File: src/rtl/uart_pkg.sv
// Shared types and defaults for the UART receive path.
// Default FIFO depth, timeout length, entry layout and trigger-level encodings.
package uart_pkg;

    localparam int RX_FIFO_DEPTH    = 16;
    localparam int RX_TIMEOUT_TICKS = 4 * 10 * 16;
    localparam int RX_DATA_W        = 8;

    typedef struct packed {
        logic                 parity_err;
        logic                 frame_err;
        logic [RX_DATA_W-1:0] data;
    } rx_fifo_entry_t;

    typedef enum logic [1:0] {
        TRIG_ONE       = 2'b00,
        TRIG_QUARTER   = 2'b01,
        TRIG_HALF      = 2'b10,
        TRIG_NEAR_FULL = 2'b11
    } e_trig_lvl;

    function automatic int unsigned trig_level(input e_trig_lvl sel, input int unsigned depth);
        int unsigned lvl;
        case (sel)
            TRIG_ONE:       lvl = 1;
            TRIG_QUARTER:   lvl = depth / 4;
            TRIG_HALF:      lvl = depth / 2;
            TRIG_NEAR_FULL: lvl = depth - 2;
            default:        lvl = 1;
        endcase
        return lvl;
    endfunction

endpackage

File: src/rtl/uart_rx_fifo_timer.sv
// Character timeout for the receive FIFO: fires after TICKS idle baud ticks with data held.
// Built into uart_rx_fifo only when UART_RX_FIFO_TIMEOUT_EN is defined.
module uart_rx_fifo_timer
    import uart_pkg::*;
#(
    parameter int TICKS = RX_TIMEOUT_TICKS
) (
    input  logic i_clk,
    input  logic i_rst,
    input  logic i_baud,
    input  logic i_restart,
    input  logic i_active,
    output logic o_timeout
);

    localparam int            TW   = (TICKS > 1) ? $clog2(TICKS) : 1;
    localparam logic [TW-1:0] LOAD = TW'(TICKS - 1);

    logic [TW-1:0] remaining;

    // Down-counter: reaching zero on a tick is the TICKS-th idle tick.
    always_ff @(posedge i_clk) begin
        if (i_rst) begin
            remaining <= LOAD;
            o_timeout <= 1'b0;
        end else if (i_restart) begin
            remaining <= LOAD;
            o_timeout <= 1'b0;
        end else if (i_active && i_baud) begin
            if (remaining == '0) begin
                o_timeout <= 1'b1;
            end else begin
                remaining <= remaining - TW'(1);
            end
        end
    end

endmodule

File: src/rtl/uart_rx_fifo.sv
// UART receive FIFO: stores characters with frame/parity error bits, first-word-fall-through read.
// Optional character timeout enabled by defining UART_RX_FIFO_TIMEOUT_EN.
module uart_rx_fifo
    import uart_pkg::*;
#(
    parameter int DEPTH  = RX_FIFO_DEPTH,
    parameter int DATA_W = RX_DATA_W
`ifdef UART_RX_FIFO_TIMEOUT_EN
    ,
    parameter int TIMEOUT_TICKS = RX_TIMEOUT_TICKS
`endif
) (
    input  logic                     i_clk,
    input  logic                     i_rst,
    input  logic                     i_wr_en,
    input  logic [DATA_W-1:0]        i_wr_data,
    input  logic                     i_wr_frame_err,
    input  logic                     i_wr_parity_err,
    output logic                     o_full,
    input  logic                     i_rd_en,
    output logic [DATA_W-1:0]        o_rd_data,
    output logic                     o_rd_frame_err,
    output logic                     o_rd_parity_err,
    output logic                     o_empty,
    output logic [$clog2(DEPTH):0]   o_count,
    input  logic                     i_flush,
    input  logic [1:0]               i_trig_sel,
    output logic                     o_trig_irq,
    output logic                     o_err_pending,
    output logic                     o_overrun,
    input  logic                     i_ovr_clr
`ifdef UART_RX_FIFO_TIMEOUT_EN
    ,
    input  logic                     i_baud,
    output logic                     o_timeout
`endif
);

    localparam int PW = $clog2(DEPTH);
    localparam int CW = PW + 1;

    // Same layout as rx_fifo_entry_t, sized by this instance's DATA_W.
    typedef struct packed {
        logic              parity_err;
        logic              frame_err;
        logic [DATA_W-1:0] data;
    } entry_t;

    entry_t          mem [DEPTH];
    entry_t          head;
    entry_t          wr_entry;
    logic [PW-1:0]   wr_ptr;
    logic [PW-1:0]   rd_ptr;
    logic [CW-1:0]   count;
    logic [CW-1:0]   count_nxt;
    logic [CW-1:0]   err_cnt;
    logic [CW-1:0]   err_cnt_nxt;
    logic [CW-1:0]   trig_lvl;
    logic            push_ok;
    logic            pop_ok;
    logic            push_err;
    logic            pop_err;
    logic            ovr_set;

    always_comb begin
        o_full   = (count == CW'(DEPTH));
        o_empty  = (count == '0);
        head     = mem[rd_ptr];
        wr_entry = '{parity_err: i_wr_parity_err, frame_err: i_wr_frame_err, data: i_wr_data};

        // A full FIFO still accepts a push when the head leaves in the same cycle.
        pop_ok   = i_rd_en && !o_empty && !i_flush;
        push_ok  = i_wr_en && (!o_full || pop_ok) && !i_flush;
        ovr_set  = i_wr_en && o_full && !pop_ok && !i_flush;

        push_err = i_wr_frame_err | i_wr_parity_err;
        pop_err  = head.frame_err | head.parity_err;
        trig_lvl = CW'(trig_level(e_trig_lvl'(i_trig_sel), DEPTH));
    end

    always_comb begin
        count_nxt   = count;
        err_cnt_nxt = err_cnt;
        if (i_flush) begin
            count_nxt   = '0;
            err_cnt_nxt = '0;
        end else begin
            case ({push_ok, pop_ok})
                2'b10:   count_nxt = count + CW'(1);
                2'b01:   count_nxt = count - CW'(1);
                default: count_nxt = count;
            endcase
            case ({push_ok && push_err, pop_ok && pop_err})
                2'b10:   err_cnt_nxt = err_cnt + CW'(1);
                2'b01:   err_cnt_nxt = err_cnt - CW'(1);
                default: err_cnt_nxt = err_cnt;
            endcase
        end
    end

    always_ff @(posedge i_clk) begin
        if (push_ok) begin
            mem[wr_ptr] <= wr_entry;
        end
    end

    always_ff @(posedge i_clk) begin
        if (i_rst) begin
            wr_ptr     <= '0;
            rd_ptr     <= '0;
            count      <= '0;
            err_cnt    <= '0;
            o_trig_irq <= 1'b0;
            o_overrun  <= 1'b0;
        end else begin
            if (i_flush) begin
                wr_ptr <= '0;
                rd_ptr <= '0;
            end else begin
                if (push_ok) wr_ptr <= wr_ptr + PW'(1);
                if (pop_ok)  rd_ptr <= rd_ptr + PW'(1);
            end
            count      <= count_nxt;
            err_cnt    <= err_cnt_nxt;
            o_trig_irq <= (count_nxt >= trig_lvl);
            if (ovr_set) begin
                o_overrun <= 1'b1;
            end else if (i_ovr_clr) begin
                o_overrun <= 1'b0;
            end
        end
    end

    always_comb begin
        o_count         = count;
        o_err_pending   = (err_cnt != '0);
        o_rd_data       = o_empty ? '0   : head.data;
        o_rd_frame_err  = o_empty ? 1'b0 : head.frame_err;
        o_rd_parity_err = o_empty ? 1'b0 : head.parity_err;
    end

`ifdef UART_RX_FIFO_TIMEOUT_EN
    uart_rx_fifo_timer #(
        .TICKS (TIMEOUT_TICKS)
    ) u_timer (
        .i_clk     (i_clk),
        .i_rst     (i_rst),
        .i_baud    (i_baud),
        .i_restart (push_ok | pop_ok | i_flush | o_empty),
        .i_active  (!o_empty),
        .o_timeout (o_timeout)
    );
`endif

endmodule

File: config.mk
export PLATFORM = ihp-sg13g2
export DESIGN_NAME = uart_rx_fifo
export DESIGN_NICKNAME = d
export VERILOG_FILES = /design/src/rtl/uart_pkg.sv /design/src/rtl/uart_rx_fifo_timer.sv /design/src/rtl/uart_rx_fifo.sv
export SDC_FILE = /design/constraint.sdc
export NUM_CORES = 1
export LEC_CHECK = 0
export BUFFER_PORTS_ARGS = -buffer_cell sg13g2_buf_2
export CORE_ASPECT_RATIO = 0.7
export CORE_MARGIN = 20
export CORE_UTILIZATION = 35
export DETAILED_ROUTE_END_ITERATION = 16
export GPL_ROUTABILITY_DRIVEN = 0
export PLACE_DENSITY = 0.47
export SLEW_MARGIN = 10
export SYNTH_ARGS = -nofsm -noshare
export SYNTH_HDL_FRONTEND = slang
export SYNTH_SLANG_ARGS = --single-unit
File: constraint.sdc
create_clock -name i_clk -period 3.75 [get_ports i_clk]
set_input_delay 0.375 -clock i_clk [delete_from_list [all_inputs] [get_ports i_clk]]
set_output_delay 0.375 -clock i_clk [all_outputs]
set_load 0.005 [all_outputs]
After elaboration in Yosys (flattened, before gate mapping)
Memories as Yosys holds them, arrays and structs flattened. A register that Yosys moved wholly into a read port is not among the register bits.
Index checks and enable logic that the tools add are counted.
{ "totals": {"output_inout_bits": 20, "in_bits": 18, "word_cells": 57, "latchBits": 0, "mem_bits_rw": 160, "rom_bits": 0, "regBits": 20, "memories": 1} }
{ "mem_list": {"columns": ["name", "words", "width", "rd", "rd_clocked_by_memory_dff", "write_ports", "line", "rtl"], "rows": [
  ["mem", 16, 10, 1, 1, 1, "uart_rx_fifo.sv:49", "entry_t mem [DEPTH];"]
]} }
{ "classes": {"reduce_logical": 20, "n_eq_ne": 8, "bitwise": 2, "n_mux": 13, "add_sub_neg": 6, "div_mod_pow": 0, "multipliers": 0, "shifts": 0, "n_lt_le_gt_ge": 1} }
{ "op_table": {"columns": ["cell", "n"], "rows": [
  ["one-hot mux 5 bit (2 select lines)", 2],
  ["one-hot mux 5 bit (4 select lines)", 1],
  ["adder 5 x 1 -> 5 bit (second input constant)", 2],
  ["subtractor 5 x 1 -> 5 bit (second input constant)", 2],
  ["logical AND 1 bit", 9],
  ["adder 4 x 1 -> 4 bit (second input constant)", 2],
  ["== test 2 bit (second input constant)", 4],
  ["two-way mux 4 bit", 2],
  ["two-way mux 8 bit", 1],
  ["== test 2 x 1 -> 1 bit (second input constant)", 3],
  ["two-way mux 1 bit", 6],
  ["== test 5 bit (second input constant)", 1],
  [">= comparator 5 bit", 1],
  ["logical NOT 5 bit", 1],
  ["two-way mux 5 bit", 1],
  ["nonzero test 5 bit", 1],
  ["logical NOT 1 bit", 4],
  ["nonzero test 2 bit", 2],
  ["logical NOT 2 bit", 1],
  ["OR 1 bit", 2],
  ["OR reduction 2 bit", 1],
  ["logical OR 1 bit", 1]
]} }

Longest topological paths before layout
Gate-level depths: netlist of run 1.
{ "logic_depth": {"ltp_word": 11, "ltp_mapped": 10, "depth_no_buf": 7} }

Worst setup path before layout of run 1
No wires, ideal clock.
{ "synth_timing": {"kind": "register to output", "start": "register with a tool-made name", "end": "output port o_rd_data[2]", "stages_incl_launch_ff": 7, "slack_ns": 2.231, "required_ns": 3.375, "arrival_time_ns": 1.144, "n_path_buf": 3, "path_cell_list": "dfrbpq_1 > buf_4 > buf_4 > buf_1 > mux4_1 > mux4_1 > nor2b_1"} }
{ "synth_lines": {"columns": ["element", "line", "rtl"], "rows": [
  ["to (decl)", "uart_rx_fifo.sv:21", "output logic [DATA_W-1:0] o_rd_data,"]
]} }

==> flow_metrics.tcl, run 1 <==
set metrics [dict create \
    io_buffers 37 \
    final_layout_size_suffix_gt1_share_pct 10.97 \
    fin_nets 942 \
    coreArea_sq_mm 0.04588 \
    ys_seq_area_share_pct 54.99 \
    crit_type "reg -> out" \
    swShare_pct 15.07 \
    cts_hold_buf 0 \
    crit_path_end_kind "output pin" \
    worst_ir_drop_vdd_uv 2435 \
    route.top_layer_used "Metal4" \
    cts.repair.resized 0 \
    wl_metal2_um 15350 \
    placed_area_sq_mm 0.01761 \
    detail-route-antenna-nets 0 \
    wl_metal3_um 15080 \
    fill_cells 2687 \
    synth_cell_type_count 38 \
    clock_skew_ns 0.005494 \
    cts_tree "built" \
    p_comb_share_pct 3.9 \
    start_util_pct 35.73 \
    dp.cells 873 \
    max_freq_mhz 401.6 \
    worst_pin_slew_ns 0.9693 \
    final_area_sq_mm 0.01916 \
    seq_power_share_pct 57.1 \
    ys_ff_latch 184 \
    first_iter_violations 156 \
    cp_data_arrival_time_ns 2.11 \
    power_density_mw_per_mm2 252.6 \
    cpPeakStageDelay_ns 0.42 \
    fin_crit_ns 2.490 \
    tns_ns 0 \
    worst_ep_required_time_ns 3.38 \
    p_int_mw 4.108 \
    p_clk_share_pct 39.0 \
    metal4WireLength_um 94 \
    grt_antenna_before_repair 0 \
    grt.overflow.total 0 \
    cp_slowest_cell "buf_1" \
    routed_wl_um 30520 \
    finalMaxSlewViolations 0 \
    synthToLayoutAreaGrowth_pct 16.87 \
    setup_violations 0 \
    clock-sinks 184 \
    insertion_delay_ns 0.38 \
    route.detailed.drc 0 \
    num_vias 5409 \
    status "finished with violations" \
    hold_class "in -> reg" \
    die_height_um 221.1 \
    grt_pass1_vias 6053 \
    violations "fanout limit" \
    die_w_um 298.7 \
    synth_area_sq_mm 0.01639 \
    path_clk_slew_ns 0.03 \
    yosysTopAreaCell "dfrbpq_1" \
    drv_fanout 1 \
    taps 0 \
    n_antenna_cell 0 \
    hold_slack_ns 0.1246 \
    finalNonFillerCells 930 \
    postCtsSetupRepairBufs 0 \
    grtUsageTotal_pct 6.253 \
    grt_max_degree 17 \
    crit_chain "buf_1 -> buf_1 -> mux4_1 -> mux4_1 -> nor2b_1 -> buf_2" \
    wl_per_cell_um 32.82 \
    fin_total_pwr_mw 4.839 \
    yosys_warnings 1 \
    clock_path_buffers 3 \
    slew_headroom_pct 61.34 \
    root_buffer "buf_8" \
    dieArea_sq_mm 0.06603 \
    p_leak_nw 1779 \
    min_period_over_period_pct 66.40 \
    start_kind "flip-flop" \
    ctsHtreeMaxLevel 5 \
    r2r_slack_ns 1.55 \
    fp-row-count 47 \
    hpwlAfterDp_um 23120 \
    rsz0062_at_grt "false" \
    synth-main-ff-cell "dfrbpq_1" \
    power_switching_mw 0.7294 \
    netlist.area_leader.share_pct 54.99 \
    ios 38 \
    ys_top_cells_by_count "184 x dfrbpq_1, 156 x mux2_1, 43 x mux4_1" \
    cap_violations 0 \
    syn_avg_cell_area_sq_um 24.95 \
    crit_fanout 8 \
    synthTopCellsByArea "dfrbpq_1 55%, mux2_1 17%, mux4_1 10%" \
    cts_buffers 49 \
    drtPass1Iterations 4 \
    vias_per_cell 5.816 \
    grt_first_pass_wirelength_um 46160 \
    yosysMostFrequentCell "dfrbpq_1" \
    hold_viol 0 \
    syn_inst 657 \
]
worst max-delay path: cells and delay by family, from the launching register on:
kind,cells,cell delay [ns]
flip-flops,1,0.28
buffers and inverters,3,0.85
multiplexers,2,0.53
AND/OR/NAND/NOR,1,0.08
state kept, by name, indices dropped and copies added, names as in the netlist, named ones only:
| register | flops |
|---|---|
| o_count | 5 |
| o_trig_irq | 1 |
| mem | 160 |
| wr_ptr | 4 |
| rd_ptr | 4 |
| o_overrun | 1 |
| err_cnt | 5 |
placed cells by master (no fill, tap or decap), types with 2 or more instances in the layout:
cell | netlist | routed
buf_1 | 15 | 58
mux2_1 | 156 | 156
dfrbpq_1 | 184 | 184
a21oi_1 | 18 | 18
nor4_1 | 5 | 5
o21ai_1 | 16 | 16
nand2b_1 | 5 | 5
inv_1 | 12 | 20
nand2_1 | 19 | 19
or3_1 | 4 | 4
nand4_1 | 3 | 3
buf_16 | 0 | 16
mux4_1 | 43 | 43
a22oi_1 | 7 | 7
tiehi | 1 | 184
nand3_1 | 8 | 8
buf_2 | 7 | 38
a221oi_1 | 8 | 8
nand2_2 | 7 | 7
nor2b_1 | 16 | 16
and2_1 | 11 | 11
a21o_1 | 2 | 2
xnor2_1 | 6 | 6
nor3_2 | 3 | 3
buf_8 | 12 | 33
nand3b_1 | 3 | 3
nor3_1 | 8 | 8
xor2_1 | 8 | 8
nor2_1 | 33 | 33
cell type report:
type	instances	area [sq um]	area share, %
flip-flops and latches	184	9014	47.05
repair buffers	96	765.7	3.997
inverters	12	65.32	0.3409
tie cells	184	1335	6.970
multi-input cells	397	6430	33.56
clock buffers	49	1504	7.851
clock inverters	8	43.55	0.2273
power groups by stage:
stage / logic, mW / clock network (mW) / registers, mW
after floorplan: 0.151 / 0 / 2.78
after global placement: 0.184 / 0 / 2.79
after detailed placement: 0.186 / 0 / 2.79
after CTS: 0.188 / 1.92 / 2.76
after global routing: 0.210 / 2.01 / 2.77
final: 0.187 / 1.89 / 2.76
metal layers:
layer   vias up  track usage (%)
Metal1     2917                -
Metal5        -                0
Metal3       34            11.27
Metal4        0                0
Metal2     2458            14.01
final timing paths:
check,start,endpoint,depth (start not counted)
max,flip-flop,o_rd_data[2],6
min reg2reg,mem[2][8],mem[2][8],2
min,i_rst,o_overrun,2
max reg2reg,o_count[3],mem[11][5],6
logic make-up (layout without fill, tap and decap cells):
logic type / after synthesis / after routing / share of synthesized area, %
multiplexers: 199 / 199 / 27.26
AND/OR/NAND/NOR: 132 / 132 / 7.427
XOR/XNOR: 14 / 14 / 1.240
flip-flops: 184 / 184 / 54.99
AO/OA/AOI/OAI: 52 / 52 / 3.297
other: 1 / 184 / 0.04427
buffers and inverters: 75 / 165 / 5.744
per-stage QoR:
| step | setup WS, ns | util, % |
|---|---|---|
| after floorplan | 2.231 | - |
| after global placement | 1.365 | 38.38 |
| after detailed placement | 1.321 | 38.38 |
| after CTS | 1.212 | 41.76 |
| after global routing | 1.124 | 41.76 |
| final | 1.260 | 41.76 |
(Power assumes the default switching activity.)
==> inputs of run 2 (changes only) <==
Clock period 3.75 ns to 2.4 ns, I/O delays scaled along.
==> run 2 against run 1 <==
Against the previous run: the run still ends with fanout limit unresolved; first-iteration DRC count rose by 37%; setup slack got worse by 1.1 ns; critical path depth did not move.
==> flow_metrics.tcl, run 2 (synthesis results as in run 1) <==
set metrics [dict create \
    status "finished with violations" \
    violations "fanout limit" \
    cp_data_arrival_time_ns 1.98 \
    grt_first_pass_wirelength_um 46750 \
    start_kind "flip-flop" \
    min_from "i_ovr_clr" \
    route.detailed.drc 0 \
    wl_per_cell_um 32.94 \
    start_util_pct 35.73 \
    swShare_pct 15.47 \
    slew_headroom_pct 81.22 \
    cpPeakStageDelay_ns 0.39 \
    taps 0 \
    clock_skew_ns 0.003400 \
    metal4WireLength_um 146 \
    grt_max_degree 17 \
    coreArea_sq_mm 0.04588 \
    crit_chain "buf_4 -> buf_1 -> mux4_1 -> mux4_1 -> nor2b_1 -> buf_2" \
    hold_viol 0 \
    fill_cells 2677 \
    cts_buffers 49 \
    cts_hold_buf 1 \
    placed_area_sq_mm 0.01767 \
    drv_fanout 1 \
    dp.cells 878 \
    final_layout_size_suffix_gt1_share_pct 11.65 \
    regMostFlops "mem" \
    hold_class "in -> reg" \
    path_clk_slew_ns 0.03 \
    path_common_cell "mux4_1" \
    rsz0062_at_grt "false" \
    routed_wl_um 30830 \
    largest_register_ff_count 160 \
    wl_metal3_um 15140 \
    crit_type "reg -> out" \
    num_vias 5516 \
    worst_pin_slew_ns 0.4710 \
    hpwlAfterDp_um 23590 \
    p_clk_share_pct 39.2 \
    cts.repair.resized 0 \
    clock_path_buffers 3 \
    tns_ns 0 \
    min_period_over_period_pct 92.33 \
    die_w_um 298.7 \
    wl_metal2_um 15550 \
    worst_ir_drop_vdd_uv 5000 \
    grt_antenna_before_repair 0 \
    timing.rr.start "o_count[3]" \
    insertion_delay_ns 0.37 \
    synthToLayoutAreaGrowth_pct 17.33 \
    power_density_mw_per_mm2 394.9 \
    io_buffers 37 \
    power_switching_mw 1.175 \
    ios 38 \
    root_buffer "buf_8" \
    p_comb_share_pct 4.0 \
    cts_tree "built" \
    vias_per_cell 5.893 \
    max_freq_mhz 451.3 \
    cap_violations 0 \
    clock-sinks 184 \
    cp_slowest_cell "dfrbpq_1" \
    grt.overflow.total 0 \
    seq_power_share_pct 56.9 \
    p_leak_nw 1780 \
    die_height_um 221.1 \
    route.top_layer_used "Metal4" \
    first_iter_violations 213 \
    fin_nets 948 \
    layout_common_cells "184 x dfrbpq_1, 184 x tiehi, 156 x mux2_1" \
    n_antenna_cell 0 \
    setup_violations 0 \
    p_int_mw 6.419 \
    finalNonFillerCells 936 \
    dieArea_sq_mm 0.06603 \
    grtUsageTotal_pct 6.298 \
    final_area_sq_mm 0.01923 \
    worst_ep_required_time_ns 2.16 \
    fin_crit_ns 2.216 \
    ctsHtreeMaxLevel 5 \
    drtPass1Iterations 4 \
    detail-route-antenna-nets 0 \
    crit_fanout 8 \
    finalMaxSlewViolations 0 \
    postCtsSetupRepairBufs 0 \
    crit_path_end_kind "output pin" \
    grt_pass1_vias 6173 \
    fp-row-count 47 \
]
==> run 2: worst paths after layout <==
kind | cells after the start | to | slack [ns]
hold / removal | 3 | o_overrun | 0.06
hold reg to reg | 2 | mem[5][9] | 0.29
setup / recovery | 6 | o_rd_data[7] | 0.18
setup reg to reg | 7 | mem[12][5] | 0.42
==> run 2: final cells by class <==
type / count / area, sq um / area share, %
sequential: 184 / 9014 / 46.86
multi-input combinational: 397 / 6430 / 33.43
clock buffer: 49 / 1504 / 7.820
tie: 184 / 1335 / 6.943
timing repair buffer: 102 / 841.9 / 4.377
inverter: 12 / 65.32 / 0.3396
clock inverter: 8 / 43.55 / 0.2264
==> run 2: metal layers <==
layer	global-route usage, %	up-vias
Metal5	0	-
Metal4	0.01319	0
Metal3	11.35	27
Metal2	14.09	2553
Metal1	-	2936
==> run 2: worst max-delay path, delay by kind of cell, from the launching register on <==
kind	cells	cell delay, ns
flip-flops	1	0.39
AND/OR/NAND/NOR	1	0.09
buffers and inverters	3	0.59
multiplexers	2	0.51
==> run 2: through the flow <==
step | utilization, % | hold slack [ns] | power [mW] | setup WS [ns]
2_1_floorplan | - | 0.2622 | 4.574 | 1.016
3_3_place_gp | 38.52 | 0.2760 | 4.651 | 0.4629
3_5_place_dp | 38.52 | 0.2799 | 4.654 | 0.4114
4_1_cts | 41.92 | 0.03464 | 7.631 | 0.1147
5_1_grt | 41.92 | 0.03424 | 7.808 | 0.04589
6_report | 41.92 | 0.06350 | 7.595 | 0.1840
==> run 2: power groups by stage <==
| stage | combinational [mW] | sequential (mW) | clock [mW] |
|---|---|---|---|
| after floorplan | 0.236 | 4.34 | 0 |
| after global placement | 0.296 | 4.36 | 0 |
| after detailed placement | 0.298 | 4.36 | 0 |
| after CTS | 0.301 | 4.32 | 3.01 |
| after global routing | 0.336 | 4.32 | 3.15 |
| final | 0.300 | 4.32 | 2.98 |
==> inputs of run 3 (changes only) <==
Settings changed: HOLD_SLACK_MARGIN set to 0.06, RECOVER_POWER set to 25, SYNTH_HIERARCHICAL set to 1.
==> run 3 against run 2 <==
Against the previous run: the run still ends with fanout limit unresolved; sequential cell count did not move; die area is the same; utilization hardly changed; fmax grew 0.26%; wire length grew 0.33%; count of clock-buffer cells in the layout stayed put; synthesized cell count unchanged; cell area increased by 0.10%; synthesized area stayed put; largest power group unchanged.
==> flow_metrics.tcl, run 3 <==
set metrics [dict create \
    crit_path_end_kind "output pin" \
    grt_pass1_vias 6185 \
    path_clk_slew_ns 0.03 \
    die_height_um 221.1 \
    ys_seq_area_share_pct 54.99 \
    ios 38 \
    final_layout_size_suffix_gt1_share_pct 9.564 \
    tns_ns 0 \
    cap_violations 0 \
    yosysTopAreaCell "dfrbpq_1" \
    placed_area_sq_mm 0.01767 \
    cts_tree "built" \
    synth_cell_type_count 38 \
    final_area_sq_mm 0.01925 \
    synth-main-ff-cell "dfrbpq_1" \
    metal4WireLength_um 157 \
    whs_path_depth 2 \
    fill_cells 2687 \
    num_vias 5530 \
    wl_per_cell_um 32.87 \
    start_util_pct 35.73 \
    rsz0062_at_grt "false" \
    layout_common_cells "184 x dfrbpq_1, 184 x tiehi, 156 x mux2_1" \
    worst_pin_slew_ns 0.4762 \
    hpwlAfterDp_um 23590 \
    n_antenna_cell 0 \
    finalMaxSlewViolations 0 \
    coreArea_sq_mm 0.04588 \
    max_freq_mhz 452.5 \
    hold_class "in -> reg" \
    status "finished with violations" \
    grtUsageTotal_pct 6.307 \
    synthToLayoutAreaGrowth_pct 17.45 \
    drtPass1Iterations 4 \
    p_leak_nw 1777 \
    grt_first_pass_wirelength_um 46820 \
    crit_type "reg -> out" \
    largest_register_ff_count 160 \
    grt_max_degree 17 \
    yosysMostFrequentCell "dfrbpq_1" \
    setup_violations 0 \
    vias_per_cell 5.877 \
    crit_fanout 8 \
    power_density_mw_per_mm2 394.5 \
    routed_wl_um 30930 \
    io_buffers 37 \
    worst_ir_drop_vdd_uv 5991 \
    grt_antenna_before_repair 0 \
    fp-row-count 47 \
    detail-route-antenna-nets 0 \
    synth_area_sq_mm 0.01639 \
    first_iter_violations 248 \
    die_w_um 298.7 \
    wl_metal2_um 15610 \
    netlist.area_leader.share_pct 54.99 \
    cts_buffers 49 \
    yosys_warnings 3 \
    ys_ff_latch 184 \
    clock-sinks 184 \
    root_buffer "buf_8" \
    fin_nets 953 \
    r2r_cells 7 \
    violations "fanout limit" \
    worst_ep_required_time_ns 2.16 \
    drv_fanout 1 \
    cp_data_arrival_time_ns 1.97 \
    dp.cells 878 \
    hold_viol 0 \
    taps 0 \
    syn_inst 657 \
    start_kind "flip-flop" \
    ys_top_cells_by_count "184 x dfrbpq_1, 156 x mux2_1, 43 x mux4_1" \
    grt.overflow.total 0 \
    clock_path_buffers 3 \
    wl_metal3_um 15160 \
    regMostFlops "mem" \
    insertion_delay_ns 0.37 \
    syn_avg_cell_area_sq_um 24.95 \
    post-place-ws_ns 0.4114 \
    finalNonFillerCells 941 \
    min_period_over_period_pct 92.09 \
    worst_slack_ns 0.1899 \
    route.detailed.drc 0 \
    fin_crit_ns 2.210 \
    synthTopCellsByArea "dfrbpq_1 55%, mux2_1 17%, mux4_1 10%" \
    slew_headroom_pct 81.01 \
    clock_skew_ns 0.003011 \
    dieArea_sq_mm 0.06603 \
    ctsHtreeMaxLevel 5 \
]
==> run 3: worst paths after layout <==
check | start | to | slack (ns)
worst max-delay path | flip-flop | o_rd_data[7] | 0.19
worst min-delay path | i_wr_data[5] | mem[5][5] | 0.09
worst max register to register | o_count[3] | mem[12][5] | 0.33
worst min register to register | mem[3][9] | mem[3][9] | 0.29
==> run 3: worst max-delay path, stage by stage, from the launching register on <==
cell and delay (ns):
dfrbpq_1 0.39, buf_4 0.27, buf_1 0.23, mux4_1 0.30, mux4_1 0.22, nor2b_1 0.09, buf_2 0.09
==> run 3: cell type report <==
class | count | area, sq um | share of cell area (%)
Clock inverter | 8 | 43.55 | 0.2262
Sequential cell | 184 | 9014 | 46.81
Inverter | 12 | 65.32 | 0.3392
Multi-Input combinational cell | 397 | 6387 | 33.17
Clock buffer | 49 | 1504 | 7.812
Timing Repair Buffer | 107 | 905.4 | 4.702
Tie cell | 184 | 1335 | 6.936
==> run 3: power by group <==
group          internal, mW  switching [mW]  total (mW)
Clock                  1.99           0.984        2.97
Combinational         0.153           0.150       0.303
Sequential             4.28          0.0386        4.32
==> run 3: per-layer routing <==
layer | part of all wire, % | vias up | GRT usage [%]
Metal2 | 50 | 2554 | 14.13
Metal1 | - | 2944 | -
Metal3 | 49 | 32 | 11.35
Metal4 | 0.51 | 0 | 0.01319
Metal5 | 0 | - | 0
==> run 3: cell families after synthesis <==
kind of cell    synth area share (%)
other cells                  0.04427
simple gates                   7.427
mux                            27.26
compound gates                 3.297
xor+xnor                       1.240
flops                          54.99
buf+inv                        5.744
==> run 3: through the flow <==
step	power, mW	hold slack (ns)	utilization (%)
detailed placement	4.654	0.2799	38.52
global placement	4.651	0.2760	38.52
floorplan	4.574	0.2622	-
global route	7.810	0.06800	41.97
CTS	7.635	0.06673	42.10
finish	7.595	0.09470	41.97
==> run 3: repair_timing <==
item / in CTS / in global routing
hold endpoints to repair: 6 / 0
setup buffers: 0 / 0
gates resized for setup: 0 / 0
hold buffers: 6 / 0
